$ cat config.mk
export PLATFORM = asap7
export DESIGN_NAME = pipe_stage_skid
export DESIGN_NICKNAME = d
export VERILOG_FILES = /design/src/rtl/pipe_stage_skid.sv
export SDC_FILE = /design/constraint.sdc
export NUM_CORES = 1
export LEC_CHECK = 0
export ABC_AREA = 1
export CAP_MARGIN = 40
export CORE_UTILIZATION = 35
export CORNER = BC
export CTS_CLUSTER_SIZE = 16
export DETAILED_ROUTE_END_ITERATION = 10
export DONT_BUFFER_PORTS = 1
export GPL_TIMING_DRIVEN = 0
export PLACE_DENSITY = 0.62
export SLEW_MARGIN = 5
export SYNTH_ARGS = -nofsm -noshare
export SYNTH_HDL_FRONTEND = slang
export SYNTH_SLANG_ARGS = --single-unit
$ cat constraint.sdc
# times in ps, capacitances in fF
create_clock -name clk -period 260 [get_ports clk]
set_input_delay 52 -clock clk [delete_from_list [all_inputs] [get_ports clk]]
set_output_delay 52 -clock clk [all_outputs]
set_load 10 [all_outputs]
$ cat src/rtl/pipe_stage_skid.sv
// Inter-stage pipeline register with valid/ready handshake, one-entry skid buffer
// and synchronous flush. An empty stage presents an all-zero payload downstream.
module pipe_stage_skid #(
  parameter int DATA_W           = 133,
  parameter int PC_W             = 32,
  parameter bit KEEP_PC_ON_FLUSH = 1'b1
) (
  input  logic              clk,
  input  logic              reset,
  input  logic              in_valid,
  output logic              in_ready,
  input  logic [PC_W-1:0]   in_pc,
  input  logic [DATA_W-1:0] in_data,
  input  logic              flush,
  output logic              out_valid,
  input  logic              out_ready,
  output logic [PC_W-1:0]   out_pc,
  output logic [DATA_W-1:0] out_data,
  output logic [1:0]        occupancy
);

  logic              main_v_q, main_v_d;
  logic [PC_W-1:0]   main_pc_q, main_pc_d;
  logic [DATA_W-1:0] main_data_q, main_data_d;
  logic              skid_v_q, skid_v_d;
  logic [PC_W-1:0]   skid_pc_q, skid_pc_d;
  logic [DATA_W-1:0] skid_data_q, skid_data_d;

  logic push, pop;

  // in_ready depends only on registered state, so out_ready never reaches upstream combinationally
  assign in_ready  = !reset && !skid_v_q;
  assign push      = in_valid && in_ready && !flush;
  assign pop       = main_v_q && out_ready;

  assign out_valid = main_v_q;
  assign out_pc    = main_pc_q;
  assign out_data  = main_data_q;
  assign occupancy = {1'b0, main_v_q} + {1'b0, skid_v_q};

  always_comb begin
    main_v_d    = main_v_q;
    main_pc_d   = main_pc_q;
    main_data_d = main_data_q;
    skid_v_d    = skid_v_q;
    skid_pc_d   = skid_pc_q;
    skid_data_d = skid_data_q;
    if (flush) begin
      main_v_d    = 1'b0;
      skid_v_d    = 1'b0;
      main_data_d = '0;
      main_pc_d   = KEEP_PC_ON_FLUSH ? in_pc : '0;
    end else if (skid_v_q) begin
      if (pop) begin
        main_pc_d   = skid_pc_q;
        main_data_d = skid_data_q;
        skid_v_d    = 1'b0;
      end
    end else if (push) begin
      if (!main_v_q || pop) begin
        main_v_d    = 1'b1;
        main_pc_d   = in_pc;
        main_data_d = in_data;
      end else begin
        skid_v_d    = 1'b1;
        skid_pc_d   = in_pc;
        skid_data_d = in_data;
      end
    end else if (pop) begin
      // PC is kept so a later flush/exception still sees the last retired beat's PC
      main_v_d    = 1'b0;
      main_data_d = '0;
    end
  end

  always_ff @(posedge clk) begin
    if (reset) begin
      main_v_q    <= 1'b0;
      main_pc_q   <= '0;
      main_data_q <= '0;
      skid_v_q    <= 1'b0;
      skid_pc_q   <= '0;
      skid_data_q <= '0;
    end else begin
      main_v_q    <= main_v_d;
      main_pc_q   <= main_pc_d;
      main_data_q <= main_data_d;
      skid_v_q    <= skid_v_d;
      skid_pc_q   <= skid_pc_d;
      skid_data_q <= skid_data_d;
    end
  end

endmodule

== After elaboration in Yosys (flattened, before gate mapping) ==
Cells that the tools add are included.

* Flip-flop bits (word level): 332
* Bits of input ports: 170
* Output and inout port bits: 169
* Logic and storage cells: 48

* $add $sub $neg: 1
* Equal/unequal tests: 4
* Muxes and demuxes: 17
* Bitwise gates (word level): 3
* Reduce and logical (&&, ||, !) cells: 17

{| class="wikitable"
|+ Operators by type and width
! cell !! count
|-
| 133-bit two-way mux || 5
|-
| 32-bit two-way mux || 5
|-
| 3-bit AND reduction || 3
|-
| 1-bit two-way mux || 7
|-
| 3-bit by 2-bit inequality test with 1-bit output (second input constant) || 2
|-
| 3-bit nonzero test || 2
|-
| 1-bit logical AND || 4
|-
| 1-bit logical NOT || 4
|-
| 2-bit by 1-bit inequality test with 1-bit output (second input constant) || 2
|-
| 4-bit AND reduction || 1
|-
| 1-bit NOT || 3
|-
| 1-bit by 1-bit adder with 2-bit output || 1
|-
| 2-bit nonzero test || 1
|-
| 2-bit OR reduction || 1
|-
| 1-bit logical OR || 1
|}

== Longest topological paths before layout ==
Gate-level depths: netlist of run 1.

* Depth after elaboration: 7
* Gate-level depth with buffers: 9
* Mapped depth without buffers: 6

== Least setup slack after synthesis of run 1 ==
OpenSTA, ideal clock, no wires.

* Path type: input -> register
* Start: in reset
* End: reg skid_data_q[100]
* Library setup time: 14.6 ps
* Arrival: 192.6 ps
* Required time: 245.4 ps
* Slack: 52.9 ps
* Cell stages on the path: 9
* Path buffers: 3
* Path through: BUFx3 INVx4 NAND2x1 NOR2x1 NAND2x2 BUFx2 BUFx3 OAI21x1 AOI21x1

* Word-level cells in the longest chain between the ends: 5

{| class="wikitable"
|+ Ends and longest elaborated chain
! element !! RTL line !! text
|-
| start: declaration || 9 || <nowiki>input logic reset,</nowiki>
|-
| 1-bit logical NOT || 32 || <nowiki>assign in_ready = !reset && !skid_v_q;</nowiki>
|-
| 1-bit logical AND || 32 ||
|-
| 1-bit logical AND (2 in a row) || 33 || <nowiki>assign push = in_valid && in_ready && !flush;</nowiki>
|-
| 4-bit AND reduction (no source line) || - ||
|-
| end signal: assignment || 90 || <nowiki>skid_data_q <= skid_data_d;</nowiki>
|-
| end: declaration || 27 || <nowiki>logic [DATA_W-1:0] skid_data_q, skid_data_d;</nowiki>
|}

Parallel ways exist; a longest one is shown, timed or not.
A chain may end at the register's enable or synchronous reset.

== Final worst setup path of run 1 ==
* Start: reg skid_v_q
* End: out occupancy[0]

* Word-level cells in the longest chain between the ends: 1

{| class="wikitable"
|+ Ends and longest elaborated chain
! element !! RTL line !! text
|-
| start: declaration || 25 || <nowiki>logic skid_v_q, skid_v_d;</nowiki>
|-
| start signal: assignment || 88 || <nowiki>skid_v_q <= skid_v_d;</nowiki>
|-
| 1-bit by 1-bit adder with 2-bit output || 39 || <nowiki>assign occupancy = {1'b0, main_v_q} + {1'b0, skid_v_q};</nowiki>
|-
| end: declaration || 19 || <nowiki>output logic [1:0] occupancy</nowiki>
|}

No other way between the ends.

==> results.md, run 1 <==
* Ys flop type: DFFHQNx1
* GR Overflow Total at 0
* Area contributors post-synth: DFFHQNx1, OAI21x1, NOR2x1
* Cells after Synth at 1958
* All-Layer GR Usage at 0.08624
* Vias/cell at 6.432
* P per Cell Area at 14650 nW/um^2
* Final setup violation count at 0
* Num CTS Buffers at 24
* Slew margin rel. at 0.7284
* Sequential Area at 96.81 sq um
* Hold Fails Final Rpt at 0
* Setup WS pre-CTS at -12.64 ps
* Worst Setup Start Kind: flip-flop
* DP Wirelength at 4.502 mm
* Critical Path End Type: primary output
* Worst Hold Class: primary input to flip-flop
* ANT cells at 0
* CTS tree: built
* RSZ-0062 raised after global routing: no
* Max-cap violations at 0
* Final Cycle Share at 0.9543
* Worst Hold Depth at 4
* Residual DRC count at 0
* Slew @ Worst Pin at 86.92 ps
* Wl on M2 at 2.268 mm
* CTS HTree Levels at 1
* Synthesized area per cell at 0.1254 sq um
* Via count at 16670
* PortBufs at 0
* Most frequent cells in the layout: OAI21x1, BUFx2, DFFHQNx1
* Most common cell after layout, fill and taps aside: OAI21x1
* R2R Path Start: skid_v_q$_SDFF_PP0_
* Share of layout cells above drive strength 1 at 0.2997
* DIE WIDTH at 28.49 microns
* Synth area leader: DFFHQNx1
* Largest net degree at the start of global routing at 20
* Register area share after synthesis at 0.3943
* Multi-input combinational cell area at 122.5 sq um
* Clock sink count at 332
* Worst Path Required at 208 ps
* Final Util at 0.4150
* Root Driver: BUFx8
* Origin of the worst setup path: skid_v_q$_SDFF_PP0_
* Rows at 97
* DIE AREA at 811.4 sq um
* Worst Skew at 7.270 ps
* Clock-pin slew on the worst setup and hold paths at 13 ps
* Routed wire length at 5.831 mm
* Max Slew Vio Count at 0
* Global-route wire length before repair at 8.838 mm
* Post-synthesis register bit count at 332
* Routed Antenna Nets at 0
* Worst R2R Path Depth at 8
* Final instance area at 287.0 sq um
* Clk buf depth at 3
* Outcome: completed
* Area after DPL at 252.6 sq um
* Yosys cell types at 20
* Boundary Pins at 339
* Crit Path Max Fanout at 19
* Vias in the first global route at 16170
* Final-layout fill cell count at 3387
* CP Capture Point: occupancy[0]
* DR WL M4 at 552 microns
* Period minus WS final at 248.1 ps
* Netlist Area Pre-Place at 245.5 sq um
* Syn_nets at 2128
* VDD IR-drop max at 0.008662 V
* YS warnings at 1
* Critical Path AT at 196 ps
* Ys async rst share at 0
* Leakage power at 169.7 nW
* Skew-Pair Late Insertion Delay at 76 ps
* Kind of critical path: flip-flop to primary output
* Initial core utilization at 0.3550
* M3 wire length at 2.752 mm
* Iteration-0 DRC Markers at 239
* Gpl congestion at 0.5459
* Top cell type's share of synthesized area at 0.3943
* Height of the chip at 28.49 microns
* Setup TNS at 0 ps
* Final WS setup at 11.88 ps
* Drt pass-1 iters at 4
* Max Freq at 4.030 GHz
* Crit Reg-Reg Endpoint: out_data[120]$_SDFFE_PP0P_
* Flop-to-flop setup slack at 17 ps
* Area Overhead vs Synth at 16.90%
* Core area at 691.6 sq um
* Final #Nets at 2517
* Wire per inst at 2.250 microns
-- where the power goes --
group          leakage, nW  internal (mW)  switching [mW]
combinational          107          0.227           0.441
sequential            54.6           1.97          0.0154
clock                 7.81          0.847           0.700
-- metal layers --
metal | share of wire | global-route usage | vias up
M1 | - | - | 6870
M2 | 0.39 | 0.1930 | 8847
M6 | 0 | 0 | 0
M5 | 0.044 | 0.02020 | 0
M7 | 0 | 0 | -
M3 | 0.47 | 0.1761 | 721
M4 | 0.095 | 0.03072 | 233
-- cells in the mapped netlist (5+ instances only) --
| cell | count |
|---|---|
| BUFx2 | 93 |
| BUFx5 | 11 |
| AND2x2 | 32 |
| BUFx3 | 24 |
| OR2x2 | 133 |
| INVx1 | 304 |
| OAI21x1 | 473 |
| DFFHQNx1 | 332 |
| BUFx12f | 5 |
| AOI21x1 | 190 |
| NAND2x1 | 86 |
| NOR2x1 | 259 |
| BUFx6f | 7 |
-- stage by stage --
step | hold WS (ps) | power, mW | std cells
floorplan | 33.95 | 2.528 | 1958
global placement | 34.68 | 2.570 | 2201
detailed placement | 34.98 | 2.574 | 2201
CTS | 0.003060 | 4.239 | 2588
global route | 0.2323 | 4.322 | 2592
finish | 2.499 | 4.205 | 2592
-- state kept, by name (all words and copies together) (netlist names) --
register / flops
out_data: 133
skid_data_q: 133
out_valid: 1
out_pc: 32
skid_pc_q: 32
skid_v_q: 1
-- repair_timing --
item,4_1_cts,5_1_grt
hold buffers,358,4
cloned,0,0
setup endpoints to repair,65,1
hold endpoints to repair,330,4
setup buffers,2,0
resized for setup,4,0
pin swaps,2,1
-- critical path, stage by stage, from the launching register on --
cell,delay [ps]
DFFHQNx1,50
BUFx6f,26
XOR2x2,43
-- how the worst min path moves through the flow --
stage                                              from                       endpoint  slack [ps]
final                                          in_pc[8]      skid_pc_q[8]$_SDFFE_PP0P_           2
after floorplan            skid_data_q[23]$_SDFFE_PP0P_   skid_data_q[23]$_SDFFE_PP0P_          34
after global placement    skid_data_q[111]$_SDFFE_PP0P_  skid_data_q[111]$_SDFFE_PP0P_          35
after global routing                        in_data[82]   skid_data_q[82]$_SDFFE_PP0P_         0.2
after CTS                                     in_pc[22]     skid_pc_q[22]$_SDFFE_PP0P_       0.003
after detailed placement  skid_data_q[129]$_SDFFE_PP0P_  skid_data_q[129]$_SDFFE_PP0P_          35
-- cell families after synthesis --
family                 share of synthesized area
AO/OA/AOI/OAI                             0.3162
AND/OR/NAND/NOR                           0.1823
buffers and inverters                     0.1065
flip-flops                                0.3943
XOR/XNOR                               0.0006532
-- cell type report --
type / count / area share
Inverter: 306 / 0.04689
Clock buffer: 28 / 0.02733
Sequential cell: 332 / 0.3373
Multi-Input combinational cell: 1178 / 0.4270
Buffer: 141 / 0.04425
Timing Repair Buffer: 364 / 0.09256
Tap cell: 243 / 0.02469
No activity file was read; power rests on OpenSTA's default activity.
==> run 2, diff against run 1 <==
Clock period 260 ps to 288 ps, I/O delays scaled along.
==> run 2 against run 1 <==
Effect of this change:
- critical path depth is the same
- clock power shrank 9.7%
- sequential share of layout area grew 0.35 points
- non-clock buffer count shrank 39
- worst setup slack gained 9.8 ps
- highest routed layer unchanged
- worst hold slack lost 0.45 ps
- utilization shrank 0.42 points
- clock skew grew 0.48 ps
- sequential cell count is the same
- count of clock-buffer cells in the layout is the same
- die area is the same
==> results.md, run 2 (synthesis gave the netlist of run 1 again) <==
* Worst Hold Class: primary input to flip-flop
* Kind of critical path: flip-flop to primary output
* RSZ-0062 raised after global routing: no
* Clock-pin slew on the worst setup and hold paths at 12 ps
* Vias/cell at 6.460
* Global-route wire length before repair at 8.804 mm
* Core area at 691.6 sq um
* VDD IR-drop max at 0.007819 V
* Clk buf depth at 3
* Cell-internal power at 2.749 mW
* Worst Hold End: out_data[123]$_SDFFE_PP0P_
* Residual DRC count at 0
* Setup TNS at 0 ps
* DP Wirelength at 4.502 mm
* Vias in the first global route at 16030
* Final Cycle Share at 0.9247
* DR WL M4 at 546 microns
* Most common cell after layout, fill and taps aside: OAI21x1
* Most frequent cells in the layout: OAI21x1, BUFx2, DFFHQNx1
* Seq pwr share at 0.474
* DIE WIDTH at 28.49 microns
* Slew margin rel. at 0.7284
* Drt pass-1 iters at 4
* Final setup violation count at 0
* Critical Path End Type: primary output
* Initial core utilization at 0.3550
* Clk pwr share at 0.368
* Rows at 97
* Crit Reg-Reg Endpoint: out_data[120]$_SDFFE_PP0P_
* Share of layout cells above drive strength 1 at 0.2879
* Worst R2R Path Depth at 8
* CTS tree: built
* Inst Count DP at 2201
* CTS HTree Levels at 1
* Skew-Pair Late Insertion Delay at 77 ps
* All-Layer GR Usage at 0.08610
* P per Cell Area at 13350 nW/um^2
* Routed Antenna Nets at 0
* Height of the chip at 28.49 microns
* Final Util at 0.4108
* Post-route insts no fill at 2553
* Worst Skew at 7.749 ps
* Final #Nets at 2478
* Combinational fraction of design power at 0.158
* Worst Hold Depth at 4
* Leakage power at 167.0 nW
* Gpl congestion at 0.5459
* HP Start: in_data[123]
* Flop-to-flop setup slack at 28 ps
* Slew @ Worst Pin at 86.92 ps
* Hold Fails Final Rpt at 0
* Routed wire length at 5.830 mm
* PortBufs at 0
* Clock sink count at 332
* Area Overhead vs Synth at 15.71%
* Switching share of power at 0.2748
* R2R Path Start: skid_v_q$_SDFF_PP0_
* Outcome: completed
* Max Slew Vio Count at 0
* Via count at 16490
* P_sw at 1.042 mW
* Max Freq at 3.755 GHz
* Root Driver: BUFx8
* Wire per inst at 2.284 microns
* Iteration-0 DRC Markers at 210
* Worst Setup Start Kind: flip-flop
* Critical Path AT at 209 ps
* M3 wire length at 2.759 mm
* Max layer used: M5
* Period minus WS final at 266.3 ps
* Boundary Pins at 339
* Setup bufs post-CTS at 0
* Largest net degree at the start of global routing at 20
* Wl on M2 at 2.275 mm
* DIE AREA at 811.4 sq um
* Crit Path Max Fanout at 19
* Num CTS Buffers at 24
* Max-cap violations at 0
* Worst Path Required at 230 ps
* GR Overflow Total at 0
* ANT cells at 0
[run 2: worst max-delay path, stage by stage (launching register included)]
cell and delay (ps):
DFFHQNx1 48, BUFx3 35, XOR2x2 48
[run 2: what timing repair did]
| action | in CTS | in global routing |
|---|---|---|
| endpoints found under the setup margin | 2 | 0 |
| hold buffers | 321 | 4 |
| gates resized for setup | 1 | 0 |
| hold endpoints to repair | 325 | 5 |
[run 2: area by class of cell]
cell class	count	area, sq um
Buffer	141	12.64
Clock buffer	28	7.844
Fill cell	3367	407.5
Inverter	306	13.46
Multi-Input combinational cell	1178	122.5
Sequential cell	332	96.81
Tap cell	243	7.086
Timing Repair Buffer	325	23.69
[run 2: through the flow]
step	area [sq um]	total power [mW]	setup slack (ps)	hold slack, ps
after floorplan	245.5	2.282	75.28	33.95
after global placement	252.6	2.320	13.20	34.68
after detailed placement	252.6	2.324	14.14	34.98
after CTS	283.8	3.823	14.17	0.08449
after global routing	284.1	3.898	7.094	0.007376
final	284.1	3.791	21.68	2.053
[run 2: per-layer routing]
layer | track usage | up-vias
M5 | 0.02000 | 0
M4 | 0.03072 | 238
M1 | - | 6792
M2 | 0.1924 | 8727
M6 | 0 | 0
M7 | 0 | -
M3 | 0.1761 | 735
[run 2: power by group through the flow]
stage	registers [mW]	logic, mW	clock network [mW]
6_report	1.80	0.599	1.40
5_1_grt	1.80	0.626	1.48
4_1_cts	1.80	0.602	1.42
3_5_place_dp	1.85	0.475	0
3_3_place_gp	1.85	0.471	0
2_1_floorplan	1.85	0.435	0
[run 2: how the worst max path moves through the flow]
stage	startpoint	endpoint	cells after the start
global placement	reset	out_data[6]$_SDFFE_PP0P_	8
CTS	skid_v_q$_SDFF_PP0_	occupancy[0]	2
detailed placement	reset	out_data[6]$_SDFFE_PP0P_	8
finish	skid_v_q$_SDFF_PP0_	occupancy[0]	2
floorplan	reset	skid_data_q[100]$_SDFFE_PP0P_	9
global route	skid_v_q$_SDFF_PP0_	out_data[120]$_SDFFE_PP0P_	8
